## src/rtl/sata_user_arbiter_if.sv

```systemverilog
// SATA user-core bus: address/data/strobes toward the core,
// back-pressure, write completion and read data back from it.
//   master: arbiter side (drives ADDRESS_IN, DATA_IN, WR_EN, RD_EN)
//   slave : core side (drives WR_HOLD_OUT, RD_HOLD_OUT, WR_DONE, DATA_OUT)
interface sata_user_arbiter_if #(
    parameter int ADDR_W = 57,
    parameter int DATA_W = 32
);
    logic [ADDR_W-1:0] ADDRESS_IN;
    logic [DATA_W-1:0] DATA_IN;
    logic              WR_EN;
    logic              RD_EN;
    logic              WR_HOLD_OUT;
    logic              RD_HOLD_OUT;
    logic              WR_DONE;
    logic [DATA_W-1:0] DATA_OUT;

    modport master (
        output ADDRESS_IN, DATA_IN, WR_EN, RD_EN,
        input  WR_HOLD_OUT, RD_HOLD_OUT, WR_DONE, DATA_OUT
    );

    modport slave (
        input  ADDRESS_IN, DATA_IN, WR_EN, RD_EN,
        output WR_HOLD_OUT, RD_HOLD_OUT, WR_DONE, DATA_OUT
    );
endinterface

```

## src/rtl/sata_user_arbiter.sv

```systemverilog
// Two-requester round-robin arbiter in front of the SATA user core.
// Ports: USR_CLOCK/USR_RESET_N; REQn_* requester side (REQ, RNW, ADDR,
// WDATA, VALID in; GNT, READY, RVALID out); shared RDATA; core bus via
// sata_user_arbiter_if.master; ERR_CLR in; BUSY, ACTIVE_ID, TIMEOUT_ERR out.
module sata_user_arbiter #(
    parameter int ADDR_W    = 57,
    parameter int DATA_W    = 32,
    parameter int MAX_BURST = 256,
    parameter int TIMEOUT   = 4095
) (
    input  logic              USR_CLOCK,
    input  logic              USR_RESET_N,
    input  logic              REQ0_REQ,
    input  logic              REQ1_REQ,
    input  logic              REQ0_RNW,
    input  logic              REQ1_RNW,
    input  logic [ADDR_W-1:0] REQ0_ADDR,
    input  logic [ADDR_W-1:0] REQ1_ADDR,
    input  logic [DATA_W-1:0] REQ0_WDATA,
    input  logic [DATA_W-1:0] REQ1_WDATA,
    input  logic              REQ0_VALID,
    input  logic              REQ1_VALID,
    output logic              REQ0_GNT,
    output logic              REQ1_GNT,
    output logic              REQ0_READY,
    output logic              REQ1_READY,
    output logic              REQ0_RVALID,
    output logic              REQ1_RVALID,
    output logic [DATA_W-1:0] RDATA,
    sata_user_arbiter_if.master core,
    input  logic              ERR_CLR,
    output logic              BUSY,
    output logic              ACTIVE_ID,
    output logic              TIMEOUT_ERR
);
    localparam int BW = $clog2(MAX_BURST) + 1;
    localparam int TW = $clog2(TIMEOUT + 1);

    typedef enum logic [1:0] {IDLE, XFER, WAIT_DONE} state_t;

    state_t            state_q, state_d;
    logic              owner_q, rnw_q, rr_q;
    logic              done_seen_q, gnt_q, err_q;
    logic              rv0_q, rv1_q;
    logic [BW-1:0]     beat_q;
    logic [TW-1:0]     to_q;
    logic [DATA_W-1:0] rdata_q;

    logic own_req, own_valid, hold, in_xfer, in_wait;
    logic ready, beat, beat_last, any_req, grant_id;
    logic grant, xfer_exit, to_fire, wr_en, rd_en;

    assign own_req   = owner_q ? REQ1_REQ : REQ0_REQ;
    assign own_valid = owner_q ? REQ1_VALID : REQ0_VALID;
    assign hold      = rnw_q ? core.RD_HOLD_OUT : core.WR_HOLD_OUT;
    assign in_xfer   = (state_q == XFER);
    assign in_wait   = (state_q == WAIT_DONE);
    assign ready     = in_xfer & ~hold;
    assign beat      = ready & own_valid;
    // The beat that fills the burst still issues, then ownership ends.
    assign beat_last = beat & (beat_q == BW'(MAX_BURST - 1));
    assign any_req   = REQ0_REQ | REQ1_REQ;
    assign grant_id  = (REQ0_REQ & REQ1_REQ) ? rr_q : REQ1_REQ;
    assign grant     = (state_q == IDLE) & any_req;
    assign xfer_exit = in_xfer & (~own_req | beat_last);
    assign to_fire   = in_wait & ~core.WR_DONE & ~done_seen_q
                     & (to_q == TW'(TIMEOUT - 1));
    assign wr_en     = beat & ~rnw_q;
    assign rd_en     = beat & rnw_q;

    always_comb begin
        state_d = state_q;
        unique case (state_q)
            IDLE:
                if (any_req) state_d = XFER;
            XFER:
                if (xfer_exit) begin
                    // A write that moved no data has nothing to wait for.
                    if (rnw_q || (beat_q == '0 && !beat))
                        state_d = IDLE;
                    else
                        state_d = WAIT_DONE;
                end
            WAIT_DONE:
                if (core.WR_DONE || done_seen_q || to_fire)
                    state_d = IDLE;
            default:
                state_d = IDLE;
        endcase
    end

    always_ff @(posedge USR_CLOCK or negedge USR_RESET_N) begin
        if (!USR_RESET_N) begin
            state_q     <= IDLE;
            owner_q     <= 1'b0;
            rnw_q       <= 1'b0;
            rr_q        <= 1'b0;
            done_seen_q <= 1'b0;
            gnt_q       <= 1'b0;
            err_q       <= 1'b0;
            rv0_q       <= 1'b0;
            rv1_q       <= 1'b0;
            beat_q      <= '0;
            to_q        <= '0;
            rdata_q     <= '0;
        end else begin
            state_q <= state_d;
            if (grant) begin
                owner_q     <= grant_id;
                rnw_q       <= grant_id ? REQ1_RNW : REQ0_RNW;
                beat_q      <= '0;
                done_seen_q <= 1'b0;
                gnt_q       <= 1'b1;
            end else if (state_d == IDLE) begin
                gnt_q <= 1'b0;
            end
            if (beat)
                beat_q <= beat_q + BW'(1);
            // Completion may arrive before the write burst even ends.
            if (in_xfer && !rnw_q && core.WR_DONE)
                done_seen_q <= 1'b1;
            if (xfer_exit)
                rr_q <= ~owner_q;
            if (in_wait)
                to_q <= to_q + TW'(1);
            else
                to_q <= '0;
            if (to_fire)
                err_q <= 1'b1;
            else if (ERR_CLR)
                err_q <= 1'b0;
            // owner_q is stable until the next grant, so a trailing
            // read beat is still routed to the requester that issued it.
            rv0_q <= rd_en & ~owner_q;
            rv1_q <= rd_en & owner_q;
            if (rd_en)
                rdata_q <= core.DATA_OUT;
        end
    end

    assign core.ADDRESS_IN = in_xfer ? (owner_q ? REQ1_ADDR : REQ0_ADDR) : '0;
    assign core.DATA_IN    = in_xfer ? (owner_q ? REQ1_WDATA : REQ0_WDATA) : '0;
    assign core.WR_EN      = wr_en;
    assign core.RD_EN      = rd_en;

    assign REQ0_GNT    = gnt_q & ~owner_q;
    assign REQ1_GNT    = gnt_q & owner_q;
    assign REQ0_READY  = ready & ~owner_q;
    assign REQ1_READY  = ready & owner_q;
    assign REQ0_RVALID = rv0_q;
    assign REQ1_RVALID = rv1_q;
    assign RDATA       = rdata_q;
    assign BUSY        = (state_q != IDLE);
    assign ACTIVE_ID   = owner_q;
    assign TIMEOUT_ERR = err_q;
endmodule
```

## src/flat_wrapper.sv

```systemverilog
// flat-port wrapper written by rule: the top's interface ports become plain ports
module sata_user_arbiter_flat 
#(
    parameter int ADDR_W    = 57,
    parameter int DATA_W    = 32,
    parameter int MAX_BURST = 256,
    parameter int TIMEOUT   = 4095
)
  (USR_CLOCK, USR_RESET_N, REQ0_REQ, REQ1_REQ, REQ0_RNW, REQ1_RNW, REQ0_ADDR, REQ1_ADDR, REQ0_WDATA, REQ1_WDATA, REQ0_VALID, REQ1_VALID, REQ0_GNT, REQ1_GNT, REQ0_READY, REQ1_READY, REQ0_RVALID, REQ1_RVALID, RDATA, ERR_CLR, BUSY, ACTIVE_ID, TIMEOUT_ERR, core_ADDRESS_IN, core_DATA_IN, core_WR_EN, core_RD_EN, core_WR_HOLD_OUT, core_RD_HOLD_OUT, core_WR_DONE, core_DATA_OUT);
  sata_user_arbiter_if #(.ADDR_W(ADDR_W), .DATA_W(DATA_W)) core_i ();
  input  logic USR_CLOCK;
  input  logic USR_RESET_N;
  input  logic REQ0_REQ;
  input  logic REQ1_REQ;
  input  logic REQ0_RNW;
  input  logic REQ1_RNW;
  input  logic [ADDR_W-1:0] REQ0_ADDR;
  input  logic [ADDR_W-1:0] REQ1_ADDR;
  input  logic [DATA_W-1:0] REQ0_WDATA;
  input  logic [DATA_W-1:0] REQ1_WDATA;
  input  logic REQ0_VALID;
  input  logic REQ1_VALID;
  output logic REQ0_GNT;
  output logic REQ1_GNT;
  output logic REQ0_READY;
  output logic REQ1_READY;
  output logic REQ0_RVALID;
  output logic REQ1_RVALID;
  output logic [DATA_W-1:0] RDATA;
  input  logic ERR_CLR;
  output logic BUSY;
  output logic ACTIVE_ID;
  output logic TIMEOUT_ERR;
  output wire logic [$bits(core_i.ADDRESS_IN)-1:0] core_ADDRESS_IN;
  output wire logic [$bits(core_i.DATA_IN)-1:0] core_DATA_IN;
  output wire logic [$bits(core_i.WR_EN)-1:0] core_WR_EN;
  output wire logic [$bits(core_i.RD_EN)-1:0] core_RD_EN;
  input wire logic [$bits(core_i.WR_HOLD_OUT)-1:0] core_WR_HOLD_OUT;
  input wire logic [$bits(core_i.RD_HOLD_OUT)-1:0] core_RD_HOLD_OUT;
  input wire logic [$bits(core_i.WR_DONE)-1:0] core_WR_DONE;
  input wire logic [$bits(core_i.DATA_OUT)-1:0] core_DATA_OUT;
  assign core_ADDRESS_IN = core_i.ADDRESS_IN;
  assign core_DATA_IN = core_i.DATA_IN;
  assign core_WR_EN = core_i.WR_EN;
  assign core_RD_EN = core_i.RD_EN;
  assign core_i.WR_HOLD_OUT = core_WR_HOLD_OUT;
  assign core_i.RD_HOLD_OUT = core_RD_HOLD_OUT;
  assign core_i.WR_DONE = core_WR_DONE;
  assign core_i.DATA_OUT = core_DATA_OUT;
  sata_user_arbiter #(.ADDR_W(ADDR_W), .DATA_W(DATA_W), .MAX_BURST(MAX_BURST), .TIMEOUT(TIMEOUT)) u_core (.USR_CLOCK(USR_CLOCK), .USR_RESET_N(USR_RESET_N), .REQ0_REQ(REQ0_REQ), .REQ1_REQ(REQ1_REQ), .REQ0_RNW(REQ0_RNW), .REQ1_RNW(REQ1_RNW), .REQ0_ADDR(REQ0_ADDR), .REQ1_ADDR(REQ1_ADDR), .REQ0_WDATA(REQ0_WDATA), .REQ1_WDATA(REQ1_WDATA), .REQ0_VALID(REQ0_VALID), .REQ1_VALID(REQ1_VALID), .REQ0_GNT(REQ0_GNT), .REQ1_GNT(REQ1_GNT), .REQ0_READY(REQ0_READY), .REQ1_READY(REQ1_READY), .REQ0_RVALID(REQ0_RVALID), .REQ1_RVALID(REQ1_RVALID), .RDATA(RDATA), .core(core_i), .ERR_CLR(ERR_CLR), .BUSY(BUSY), .ACTIVE_ID(ACTIVE_ID), .TIMEOUT_ERR(TIMEOUT_ERR));
endmodule
```

## config.mk

```make
export PLATFORM = asap7
export DESIGN_NAME = sata_user_arbiter_flat
export DESIGN_NICKNAME = d
export VERILOG_FILES = /design/src/rtl/sata_user_arbiter_if.sv /design/src/rtl/sata_user_arbiter.sv /design/src/flat_wrapper.sv
export SDC_FILE = /design/constraint.sdc
export NUM_CORES = 1
export LEC_CHECK = 0
export BUFFER_PORTS_ARGS = -buffer_cell BUFx2_ASAP7_75t_R
export CELL_PAD_IN_SITES_DETAIL_PLACEMENT = 0
export CELL_PAD_IN_SITES_GLOBAL_PLACEMENT = 2
export CORE_UTILIZATION = 22
export CORNER = TC
export DETAILED_ROUTE_END_ITERATION = 10
export PLACE_DENSITY = 0.8
export SYNTH_ARGS = -nofsm -noshare
export SYNTH_HDL_FRONTEND = slang
export SYNTH_SLANG_ARGS = --single-unit
```

## constraint.sdc

```tcl
# times in ps, capacitances in fF
create_clock -name USR_CLOCK -period 300 [get_ports USR_CLOCK]
set_input_delay 30 -clock USR_CLOCK [delete_from_list [all_inputs] [get_ports USR_CLOCK]]
set_output_delay 30 -clock USR_CLOCK [all_outputs]
set_load 0.5 [all_outputs]
```

Word level (Yosys, flattened, before mapping) --
Index checks and enable logic that the tools add are counted.
Storage, ports and cells: logic and storage cells 82, output and inout port bits 132, input port bits 222, bits in registers 63
Cells by class: multiplexer cells 23, equality and inequality tests 4, add/subtract/negate cells 2, reduce and logical (&&, ||, !) cells 16, bitwise gates (word level) 25
Operator list (count):
- $mux 57 | 2
- $mux 32 | 2
- $mux 9 | 2
- $and 1x1->1 | 17
- $add 12x1->12 const B | 1
- $eq 12x12->1 const B | 1
- $mux 12 | 1
- $mux 1 | 11
- $reduce_bool 2->1 | 5
- $add 9x1->9 const B | 1
- $eq 9x8->1 const B | 1
- $logic_not 9->1 | 1
- $mux 2 | 4
- $not 1->1 | 6
- $pmux 2 s3 | 1
- $logic_not 2->1 | 2
- $logic_and 1x1->1 | 3
- $logic_or 1x1->1 | 3
- $eq 2x1->1 const B | 1
- $eq 2x2->1 const B | 1
- $logic_not 1->1 | 2
- $or 1x1->1 | 2

Logic depth before layout (Yosys ltp) --
Gate-level depths: netlist of run 1.
word-level depth 13, mapped depth 7, depth with buffers taken out 6

Least setup slack after synthesis of run 1 --
OpenSTA, ideal clock, no wires.
path type reg2reg, start point register u_core.beat_q[2], end point register u_core.gnt_q, stages on the path, launching flop included 8, required time 271.6 ps, slack -42.6 ps, period minus slack after synthesis 342.6 ps, library setup time 28.4 ps, buffers on the path 1, data arrival time 314.2 ps, cells stage by stage DFFASRHQNx1 -> BUFx6f -> OR5x1 -> OR5x1 -> OR4x1 -> AO221x1 -> OA211x2 -> OAI21x1
Between the ends: longest elaborated chain between the ends 8, elaborated cells between the ends (all ways) 12, classes of those cells eq/ne: 1; mux: 3; bitwise: 3; reduce/logical: 5
RTL lines:
- from (decl) | RTL line sata_user_arbiter.sv:45 | logic [BW-1:0] beat_q;
- from (signal assigned) | RTL line sata_user_arbiter.sv:118 | beat_q <= beat_q + BW'(1);
- $eq 9x8->1 / $logic_not 9->1 (equally long branches) | RTL line sata_user_arbiter.sv:61, sata_user_arbiter.sv:79
- $and 1x1->1 / $logic_and 1x1->1 (equally long branches) | RTL line sata_user_arbiter.sv:61, sata_user_arbiter.sv:79
- $or 1x1->1 / $logic_or 1x1->1 (equally long branches) | RTL line sata_user_arbiter.sv:65, sata_user_arbiter.sv:79
- $and 1x1->1 / $mux 2 (equally long branches) | RTL line sata_user_arbiter.sv:65, sata_user_arbiter.sv:79
- $mux 2 * | RTL line sata_user_arbiter.sv:77 | if (xfer_exit) begin
- $pmux 2 s3 * | RTL line sata_user_arbiter.sv:73 | unique case (state_q)
- $logic_not 2->1 * | RTL line sata_user_arbiter.sv:114 | end else if (state_d == IDLE) begin
- $reduce_bool 2->1 (no source line) *
- to (signal assigned) | RTL line sata_user_arbiter.sv:99 | gnt_q <= 1'b0;
- to (signal assigned) | RTL line sata_user_arbiter.sv:113 | gnt_q <= 1'b1;
- to (signal assigned) | RTL line sata_user_arbiter.sv:115 | gnt_q <= 1'b0;
- to (decl) | RTL line sata_user_arbiter.sv:43 | logic done_seen_q, gnt_q, err_q;
Every way passes the cells marked *; elsewhere a longest branch is shown, timed or not. A chain may end at the register's enable or synchronous reset.

Worst setup path in the final report of run 1 --
start point register u_core.owner_q (netlist: u_core.ACTIVE_ID), end point output core_DATA_IN[30]
Between the ends: longest elaborated chain between the ends 2
RTL lines:
- from (decl) | RTL line sata_user_arbiter.sv:42 | logic owner_q, rnw_q, rr_q;
- from (signal assigned) | RTL line sata_user_arbiter.sv:109 | owner_q <= grant_id;
- $mux 32 (2 in a row) | RTL line sata_user_arbiter.sv:142 | assign core.DATA_IN = in_xfer ? (owner_q ? REQ1_WDATA : REQ0_WDATA) : '0;
- to (decl) | RTL line flat_wrapper.sv:35 | output wire logic [$bits(core_i.DATA_IN)-1:0] core_DATA_IN;
No other way between the ends.

==> results of run 1 <==
[sequential cells by signal (all words and copies together), names as in the netlist]
| register | count |
|---|---|
| u_core.to_q | 12 |
| u_core.TIMEOUT_ERR | 1 |
| u_core.beat_q | 9 |
| u_core.RDATA | 32 |
| u_core.ACTIVE_ID | 1 |
| u_core.rr_q | 1 |
| u_core.done_seen_q | 1 |
| u_core.rnw_q | 1 |
| u_core.REQ1_RVALID | 1 |
| u_core.state_q | 2 |
| u_core.REQ0_RVALID | 1 |
| u_core.gnt_q | 1 |
[power groups by stage]
stage / logic (W) / registers [W] / clock network (W)
CTS: 0.00140 / 0.000352 / 0.000214
detailed placement: 0.00134 / 0.000358 / 0
finish: 0.00160 / 0.000351 / 0.000210
global placement: 0.00135 / 0.000357 / 0
floorplan: 0.000900 / 0.000363 / 0
global route: 0.00169 / 0.000355 / 0.000223
[timing repair]
| action | in CTS | in global routing |
|---|---|---|
| hold endpoints to repair | 54 | 0 |
| gates cloned | 1 | 13 |
| pin swaps | 13 | 25 |
| setup buffers | 5 | 12 |
| endpoints found under the setup margin | 95 | 132 |
| resized for setup | 25 | 60 |
| hold buffers | 38 | 0 |
[cell families after synthesis]
family                 synth area share (%)
other                                0.0627
XOR/XNOR                              0.690
flip-flops                             34.3
AND/OR/NAND/NOR                        37.2
AO/OA/AOI/OAI                          19.9
buffers and inverters                  7.84
[cells in the final DEF (no fill, tap or decap), types with 2 or more instances in the layout]
| cell type | n |
|---|---|
| AND2x2 | 164 |
| AND2x4 | 24 |
| AND3x1 | 49 |
| AND4x1 | 2 |
| AO21x1 | 128 |
| AOI21x1 | 2 |
| BUFx10 | 5 |
| BUFx12f | 11 |
| BUFx16f | 2 |
| BUFx2 | 379 |
| BUFx3 | 46 |
| BUFx4 | 10 |
| BUFx6f | 11 |
| BUFx8 | 3 |
| DFFASRHQNx1 | 63 |
| INVx1 | 51 |
| INVx2 | 3 |
| INVx5 | 2 |
| NAND2x1 | 15 |
| NAND2x2 | 2 |
| NOR2x1 | 4 |
| OA211x2 | 3 |
| OA21x2 | 6 |
| OAI21x1 | 6 |
| OAI22x1 | 2 |
| OR2x2 | 7 |
| OR3x1 | 10 |
| OR4x1 | 6 |
| OR5x1 | 5 |
| TIEHIx1 | 63 |
| XOR2x2 | 2 |
[tightest hold or removal path, delay by kind of cell]
family,cells,cell delay [ps]
compound gates,2,32
buf+inv,1,19
[path summary, 6_finish.rpt]
| check | slack (ps) | end | cells after the start | startpoint |
|---|---|---|---|---|
| setup / recovery | -26 | core_DATA_IN[30] | 7 | u_core.ACTIVE_ID |
| hold / removal | 2 | u_core.ACTIVE_ID | 3 | REQ1_REQ |
| setup reg to reg | -24 | u_core.beat_q[1] | 10 | u_core.ACTIVE_ID |
| hold reg to reg | 70 | u_core.to_q[10] | 2 | u_core.to_q[10] |
| max in group asynchronous | 260 | u_core.REQ1_RVALID | 3 | USR_RESET_N |
| min in group asynchronous | 4 | u_core.to_q[8] | 3 | USR_RESET_N |
[area by class of cell]
| cell class | instances | area (sq um) | share of cell area [%] |
|---|---|---|---|
| Tap cell | 130 | 3.79 | 3.32 |
| Clock buffer | 14 | 1.78 | 1.56 |
| Timing Repair Buffer | 453 | 37.6 | 32.9 |
| Sequential cell | 63 | 23.9 | 20.9 |
| Inverter | 55 | 2.51 | 2.19 |
| Clock inverter | 2 | 0.219 | 0.191 |
| Tie cell | 63 | 2.76 | 2.41 |
| Multi-Input combinational cell | 445 | 41.8 | 36.6 |
[layer usage]
layer	global-route usage (%)	wire, microns	vias to the layer above
M7	0	0	-
M4	4.17	423	152
M3	13.1	1120	575
M6	0	0	0
M2	16.3	988	3721
M1	-	-	2882
M5	3.48	202	2
[through the flow]
stage,area [sq um],cells
floorplan,72.5,667
global placement,102,1140
detailed placement,102,1140
CTS,109,1200
global route,114,1225
finish,114,1225
==> flow_metrics.py, run 1 <==
metrics = {
    "yosys": {
        "yosys_warnings": 1,
        "netlist.area_leader.share_pct": 34.3,
        "synth_area_per_cell_sq_um": 0.115,
        "ys_ff_latch": 63,
        "synthFlopType": "DFFASRHQNx1",
        "syn-cell-area_sq_um": 69.7,
        "synth_area_leaders": "DFFASRHQNx1 34%, AND2x2 24%, AO21x1 16%, AND3x1 6.1%, BUFx2 4.2%",
        "synth-async-reset-ratio_pct": 100,
        "synth_most_common_cell": "AND2x2",
        "seq_area_frac_synth_pct": 34.3,
        "synth_top_area_cell": "DFFASRHQNx1",
        "synth_common_cells": "188 x AND2x2, 129 x AO21x1, 63 x DFFASRHQNx1",
        "syn_inst": 605,
        "ys_types": 29,
    },
    "timing": {
        "worst_slew_pin_slew_ps": 91.7,
        "relSlewSlack_pct": 71.3,
        "rsz0062_at_grt": "true",
        "fin_ws_ps": -25.6,
        "hold_slack_ps": 1.97,
        "min_period_over_period_pct": 109,
        "fin_tns_setup_ps": -1484,
        "maxSlewViolCount": 0,
        "report.final.setup_viol": 115,
        "fin_skew_ps": 4.26,
        "fmax_mhz": 3070,
        "timing.final.crit_period_ps": 326,
        "final-hold-violation-count": 0,
    },
    "min_path": {
        "hp-class": "in2reg",
    },
    "setup_path": {
        "cp_max_fo": 6,
        "worstSetupEndpointType": "primary output",
        "worstPathArrival_ps": 296,
        "cpPeakStageDelay_ps": 68,
        "startpoint_type": "flip-flop",
        "crit_required_ps": 270,
        "crit_slowest_cell": "DFFASRHQNx1",
        "crit_family": "buffers and inverters",
        "cp_cell_sequence": "BUFx6f > BUFx6f > BUFx4 > AND2x2 > AO21x1 > AND2x2 > BUFx2",
        "path_buf_inv": 4,
        "critical_path_class": "reg2out",
    },
    "drt": {
        "drtAntennaViolNets": 0,
        "via_per_inst": 5.99,
        "drt_iter0_markers": 121,
        "drc": 0,
        "via_count": 7332,
        "drt-pass1-iter-count": 4,
        "routed_wl_mm": 2.74,
        "routedWlPerCell_microns": 2.23,
    },
    "finish": {
        "layout.nets": 1312,
        "diodes": 0,
        "fin_util_pct": 36.7,
        "fillers": 1578,
        "drive_gt1_share_pct": 62.5,
        "area_delta_synth_final_pct": 63.9,
    },
    "floorplan": {
        "ios": 354,
        "die_area_sq_um": 392,
        "start_util_pct": 22.4,
        "die_h_microns": 19.8,
        "core_sq_um": 312,
        "die_x_microns": 19.8,
        "fp-row-count": 65,
    },
    "power": {
        "pwr-share-clk_pct": 9.7,
        "p_int_w": 0.00138,
        "peakVddDrop_mv": 4.19,
        "swShare_pct": 36.4,
        "p_sw_w": 0.000788,
        "report.power.total_w": 0.00216,
        "seqPwrFrac_pct": 16.2,
        "combPwrFrac_pct": 74.1,
        "leakage_nw": 101,
        "powerDensity_nw_per_um2": 18900,
    },
    "place": {
        "io_buffers": 353,
        "gp_congestion": 0.585,
        "post-place-ws_ps": 2.79,
        "dp_hpwl_mm": 2.00,
    },
    "global_route": {
        "grt-ovfl-total": 0,
        "track_usage_pct": 7.48,
        "grt_max_degree": 81,
        "grt_pass1_vias": 6616,
        "grt_pass1_wl_mm": 3.66,
    },
    "flow_run": {
        "maxCapViolCount": 0,
    },
    "clocking": {
        "clk_latency_ps": 63,
        "cts_sinks": 63,
        "root_buffer": "BUFx4",
        "numCtsBuffers": 9,
        "cts_tree": "done",
        "clk_pin_slew_ps": 23,
        "cts_buffer_depth": 2,
        "htreeDepth": 3,
    },
    "status": {
        "outcome": "finished, violations left",
        "violations": "negative setup slack",
    },
}
Power figures use the tool's default switching activity.
==> run 2, diff against run 1 <==
PLACE_DENSITY = default   (was 0.8)
PLACE_DENSITY_LB_ADDON = 0.1   (was default)
==> flow_metrics.py, run 2 (synthesized netlist as in run 1, its figures left out) <==
metrics = {
    "power": {
        "leakage_nw": 104,
        "combPwrFrac_pct": 76.1,
        "seqPwrFrac_pct": 16.2,
        "swShare_pct": 36.7,
        "peakVddDrop_mv": 3.56,
        "powerDensity_nw_per_um2": 18600,
        "p_sw_w": 0.000791,
        "p_int_w": 0.00136,
        "pwr-share-clk_pct": 7.8,
    },
    "timing": {
        "worst_slew_pin_slew_ps": 106,
        "maxSlewViolCount": 0,
        "fin_ws_ps": -20.1,
        "fin_skew_ps": 4.63,
        "relSlewSlack_pct": 66.8,
        "min_period_over_period_pct": 107,
        "timing.final.crit_period_ps": 320,
        "fmax_mhz": 3120,
        "rsz0062_at_grt": "true",
        "final-hold-violation-count": 0,
        "fin_tns_setup_ps": -930,
        "report.final.setup_viol": 102,
        "hold_slack_ps": 2.73,
    },
    "finish": {
        "fillers": 1698,
        "mostFrequentLayoutCell": "BUFx2",
        "drive_gt1_share_pct": 62.8,
        "layout.cells.non_filler": 1227,
        "diodes": 0,
        "largest_reg_flops": 32,
        "area_delta_synth_final_pct": 65.6,
        "layout.nets": 1315,
        "stdcell_area_sq_um": 115,
        "layout_common_cells": "343 x BUFx2, 147 x AND2x2, 128 x AO21x1",
        "fin_util_pct": 37.0,
    },
    "global_route": {
        "grt_pass1_wl_mm": 3.89,
        "grt_pass1_vias": 6633,
        "grt-ovfl-total": 0,
        "track_usage_pct": 8.13,
        "grt_max_degree": 62,
    },
    "place": {
        "io_buffers": 353,
        "dpl.cell_count": 1149,
        "dp_hpwl_mm": 2.11,
        "gp_congestion": 0.580,
        "place_area_sq_um": 103,
    },
    "drt": {
        "dr_wl_m4_microns": 390,
        "routedWlPerCell_microns": 2.28,
        "via_per_inst": 5.94,
        "drtAntennaViolNets": 0,
        "drt_iter0_markers": 109,
        "drt-pass1-iter-count": 4,
        "drc": 0,
        "drt-m2-wl_mm": 1.06,
        "route.m3.wl_mm": 1.16,
        "via_count": 7287,
        "routed_wl_mm": 2.80,
    },
    "setup_path": {
        "crit_family": "buffers and inverters",
        "cp_cell_sequence": "BUFx6f > BUFx16f > AND2x4 > AO21x1 > AND2x2 > BUFx2",
        "path_buf_inv": 3,
        "cpPeakStageDelay_ps": 67,
        "worstPathArrival_ps": 290,
        "crit_slowest_cell": "DFFASRHQNx1",
        "cp_max_fo": 31,
        "startpoint_type": "flip-flop",
        "critical_path_class": "reg2out",
        "worstSetupEndpointType": "primary output",
        "crit_required_ps": 270,
    },
    "floorplan": {
        "fp-row-count": 65,
        "core_sq_um": 312,
        "die_x_microns": 19.8,
        "die_area_sq_um": 392,
        "die_h_microns": 19.8,
        "start_util_pct": 22.4,
        "ios": 354,
    },
    "clocking": {
        "htreeDepth": 3,
        "cts_tree": "done",
        "clk_latency_ps": 64,
        "numCtsBuffers": 9,
        "root_buffer": "BUFx4",
        "cts_buffer_depth": 2,
        "clk_pin_slew_ps": 22,
        "cts_sinks": 63,
    },
    "min_path": {
        "hp-class": "in2reg",
    },
    "flow_run": {
        "maxCapViolCount": 0,
    },
    "status": {
        "outcome": "finished, violations left",
        "violations": "negative setup slack",
    },
}
[run 2: cell count changes in the layout (fill, tap and decap cells not counted), moves of 2 or more]
| cell | delta |
|---|---|
| BUFx6f | -2 |
| INVx3 | +2 |
| BUFx3 | +44 |
| BUFx12f | -3 |
| BUFx2 | -36 |
| AND2x4 | +17 |
| INVx5 | -2 |
| AND2x2 | -17 |
| BUFx8 | -2 |
[run 2: path summary, 6_finish.rpt]
kind	start	to	slack, ps	depth (start not counted)
worst max-delay path	u_core.ACTIVE_ID	core_DATA_IN[20]	-20	6
worst min-delay path	REQ1_REQ	u_core.ACTIVE_ID	3	3
worst max register to register	u_core.ACTIVE_ID	u_core.beat_q[8]	-16	9
worst min register to register	u_core.gnt_q	u_core.gnt_q	68	1
max in group asynchronous	USR_RESET_N	u_core.RDATA[20]	234	4
min in group asynchronous	USR_RESET_N	u_core.beat_q[2]	14	4
[run 2: power by group through the flow]
stage                     Combinational (W)  Sequential [W]  Clock [W]
after CTS                           0.00151        0.000349   0.000171
after detailed placement            0.00136        0.000357          0
after global routing                0.00173        0.000352   0.000178
after floorplan                    0.000900        0.000363          0
final                               0.00164        0.000348   0.000167
after global placement              0.00137        0.000358          0
[run 2: stage by stage]
step | total power, W | setup WS [ps]
5_1_grt | 0.00226 | -30.9
3_5_place_dp | 0.00172 | 0.408
3_3_place_gp | 0.00173 | 1.90
6_report | 0.00215 | -20.1
4_1_cts | 0.00203 | -10.7
2_1_floorplan | 0.00126 | -26.6
[run 2: cell type report]
| cell class | count | area, sq um | share of cell area [%] |
|---|---|---|---|
| flip-flops and latches | 63 | 23.9 | 20.7 |
| well taps | 130 | 3.79 | 3.28 |
| repair buffers | 456 | 38.0 | 32.9 |
| clock buffers | 12 | 1.24 | 1.07 |
| inverters | 55 | 2.57 | 2.22 |
| tie cells | 63 | 2.76 | 2.39 |
| clock inverters | 3 | 0.233 | 0.202 |
| multi-input cells | 445 | 43.0 | 37.2 |
[run 2: what timing repair did]
item,CTS,global route
endpoints found under the setup margin,95,102
resized for setup,47,97
cloned,4,5
pin swaps,11,46
hold endpoints to repair,58,0
hold buffers,39,0
setup buffers,11,4
[run 2: worst reg2reg max path, stage by stage (launching register included)]
cell,delay [ps]
DFFASRHQNx1,67
BUFx3,27
BUFx6f,19
INVx8,12
AOI21x1,19
BUFx3,26
OR3x2,41
OR5x1,43
XNOR2x2,30
AND2x2,19
[run 2: layer usage]
layer / part of all wire [%] / track usage (%) / vias up
M3: 41 / 14.8 / 511
M2: 38 / 17.5 / 3730
M4: 14 / 4.62 / 158
M1: - / - / 2886
M7: 0 / 0 / -
M6: 0 / 0 / 0
M5: 6.9 / 3.23 / 2
==> run 3, diff against run 2 <==
--- a/constraint.sdc
+++ b/constraint.sdc
@@ -3,3 +3,3 @@
 set_input_delay 30 -clock USR_CLOCK [delete_from_list [all_inputs] [get_ports USR_CLOCK]]
 set_output_delay 30 -clock USR_CLOCK [all_outputs]
-set_load 0.5 [all_outputs]
+set_load 1 [all_outputs]
==> flow_metrics.py, run 3 (synthesized netlist as in run 1, its figures left out) <==
metrics = {
    "status": {
        "outcome": "finished, violations left",
        "violations": "negative setup slack",
    },
    "drt": {
        "drt-pass1-iter-count": 3,
        "via_count": 7230,
        "drt-m2-wl_mm": 1.01,
        "drtAntennaViolNets": 0,
        "dr_wl_m4_microns": 400,
        "drc": 0,
        "routed_wl_mm": 2.72,
        "drt_iter0_markers": 128,
        "routedWlPerCell_microns": 2.22,
        "via_per_inst": 5.91,
        "route.m3.wl_mm": 1.11,
    },
    "floorplan": {
        "core_sq_um": 312,
        "die_area_sq_um": 392,
        "ios": 354,
        "start_util_pct": 22.4,
        "die_h_microns": 19.8,
        "fp-row-count": 65,
        "die_x_microns": 19.8,
    },
    "setup_path": {
        "startpoint_type": "flip-flop",
        "cp_max_fo": 31,
        "critical-path-top-cell-by-count": "AND2x2",
        "worstSetupEndpointType": "primary output",
        "cpPeakStageDelay_ps": 64,
        "crit_slowest_cell": "DFFASRHQNx1",
        "rr_endpoint": "u_core.beat_q[8]",
        "cp_cell_sequence": "BUFx3 > BUFx10 > AND2x2 > AO21x1 > AND2x2 > BUFx2",
        "worst-r2r-setup-slack_ps": -9,
        "crit_required_ps": 270,
        "r2r-start": "u_core.ACTIVE_ID",
        "crit_start": "u_core.ACTIVE_ID",
        "worstPathArrival_ps": 283,
        "critical_path_class": "reg2out",
        "reg2reg_depth": 8,
    },
    "timing": {
        "timing.final.crit_period_ps": 313,
        "final-hold-violation-count": 0,
        "worst_slew_pin_slew_ps": 93.0,
        "fin_skew_ps": 4.82,
        "hold_slack_ps": 1.41,
        "report.final.setup_viol": 94,
        "fin_ws_ps": -12.6,
        "min_period_over_period_pct": 104,
        "rsz0062_at_grt": "true",
        "relSlewSlack_pct": 70.9,
        "fmax_mhz": 3200,
        "maxSlewViolCount": 0,
    },
    "finish": {
        "layout.nets": 1310,
        "layout.cells.non_filler": 1223,
        "largest_reg_flops": 32,
        "layout_common_cells": "337 x BUFx2, 159 x AND2x2, 127 x AO21x1",
        "stdcell_area_sq_um": 114,
        "area_delta_synth_final_pct": 63.2,
        "diodes": 0,
        "mostFrequentLayoutCell": "BUFx2",
        "drive_gt1_share_pct": 62.5,
    },
    "power": {
        "peakVddDrop_mv": 3.59,
        "swShare_pct": 38.2,
        "pwr-share-clk_pct": 8.1,
        "powerDensity_nw_per_um2": 18900,
        "seqPwrFrac_pct": 16.2,
        "combPwrFrac_pct": 75.7,
        "p_int_w": 0.00133,
        "leakage_nw": 100,
        "p_sw_w": 0.000821,
    },
    "global_route": {
        "track_usage_pct": 8.06,
        "grt-ovfl-total": 0,
        "grt_pass1_wl_mm": 3.88,
        "grt_max_degree": 47,
        "grt_pass1_vias": 6648,
    },
    "flow_run": {
        "maxCapViolCount": 0,
    },
    "place": {
        "gp_congestion": 0.582,
        "dp_hpwl_mm": 2.08,
        "io_buffers": 353,
        "dpl.cell_count": 1148,
        "place_area_sq_um": 103,
    },
    "min_path": {
        "hp-class": "in2async",
    },
    "clocking": {
        "htreeDepth": 3,
        "cts_tree": "done",
        "clk_latency_ps": 63,
        "cts_sinks": 63,
        "cts_buffer_depth": 2,
        "root_buffer": "BUFx4",
        "clk_pin_slew_ps": 23,
        "numCtsBuffers": 9,
    },
}
[run 3: cell types whose count changed in the layout (fill, tap and decap cells not counted), moves of 2 or more]
cell | previous run | this run
INVx2 | 4 | 2
AND2x4 | 41 | 29
AND2x2 | 147 | 159
BUFx3 | 90 | 95
BUFx2 | 343 | 337
INVx5 | 0 | 2
INVx1 | 50 | 52
BUFx16f | 3 | 1
[run 3: layout make-up]
type                            instances  area, sq um
Timing Repair Buffer                  451         37.0
Tie cell                               63         2.76
Clock inverter                          4        0.365
Sequential cell                        63         23.9
Multi-Input combinational cell        445         42.2
Tap cell                              130         3.79
Fill cell                            1666          198
Inverter                               55         2.46
Clock buffer                           12         1.24
[run 3: worst max path at each step]
| stage | slack (ps) | end | cells past startpoint |
|---|---|---|---|
| final | -13 | core_DATA_IN[25] | 6 |
| after global routing | -23 | core_DATA_IN[11] | 6 |
| after CTS | -10 | core_ADDRESS_IN[43] | 7 |
| after detailed placement | -1 | u_core.gnt_q | 6 |
| after global placement | -0.8 | u_core.gnt_q | 6 |
| after floorplan | -27 | u_core.gnt_q | 6 |
[run 3: worst max-delay path, delay by kind of cell, from the launching register on]
kind / cells / cell delay, ps
buffers and inverters: 3 / 77
and+or+nand+nor: 2 / 49
AOI/OAI and AO/OA: 1 / 21
DFF: 1 / 64
[run 3: stage by stage]
step	TNS, ps	util, %	setup slack [ps]	power, W
2_1_floorplan	-26.6	-	-26.6	0.00131
3_3_place_gp	-0.847	33.0	-0.847	0.00178
3_5_place_dp	-1.01	33.0	-1.01	0.00177
4_1_cts	-672	35.7	-10.5	0.00211
5_1_grt	-1921	36.5	-23.3	0.00226
6_report	-858	36.5	-12.6	0.00215
[run 3: per-layer routing]
metal	global-route usage [%]	share of wire, %	vias to the layer above
M7	0	0	-
M6	0	0	0
M5	3.15	7.3	0
M4	4.68	15	158
M3	14.6	41	522
M2	17.3	37	3673
M1	-	-	2877
[run 3: what timing repair did]
action,4_1_cts,5_1_grt
gates cloned,6,1
pin swaps,3,33
hold buffers,38,1
resized for setup,74,51
setup endpoints to repair,95,100
endpoints found under the hold margin,53,1
setup buffers,12,1
[run 3: power by group through the flow]
stage / Combinational, W / Clock [W] / Sequential (W)
floorplan: 0.000948 / 0 / 0.000363
global placement: 0.00142 / 0 / 0.000358
detailed placement: 0.00141 / 0 / 0.000357
CTS: 0.00158 / 0.000180 / 0.000348
global route: 0.00171 / 0.000188 / 0.000353
finish: 0.00163 / 0.000175 / 0.000348
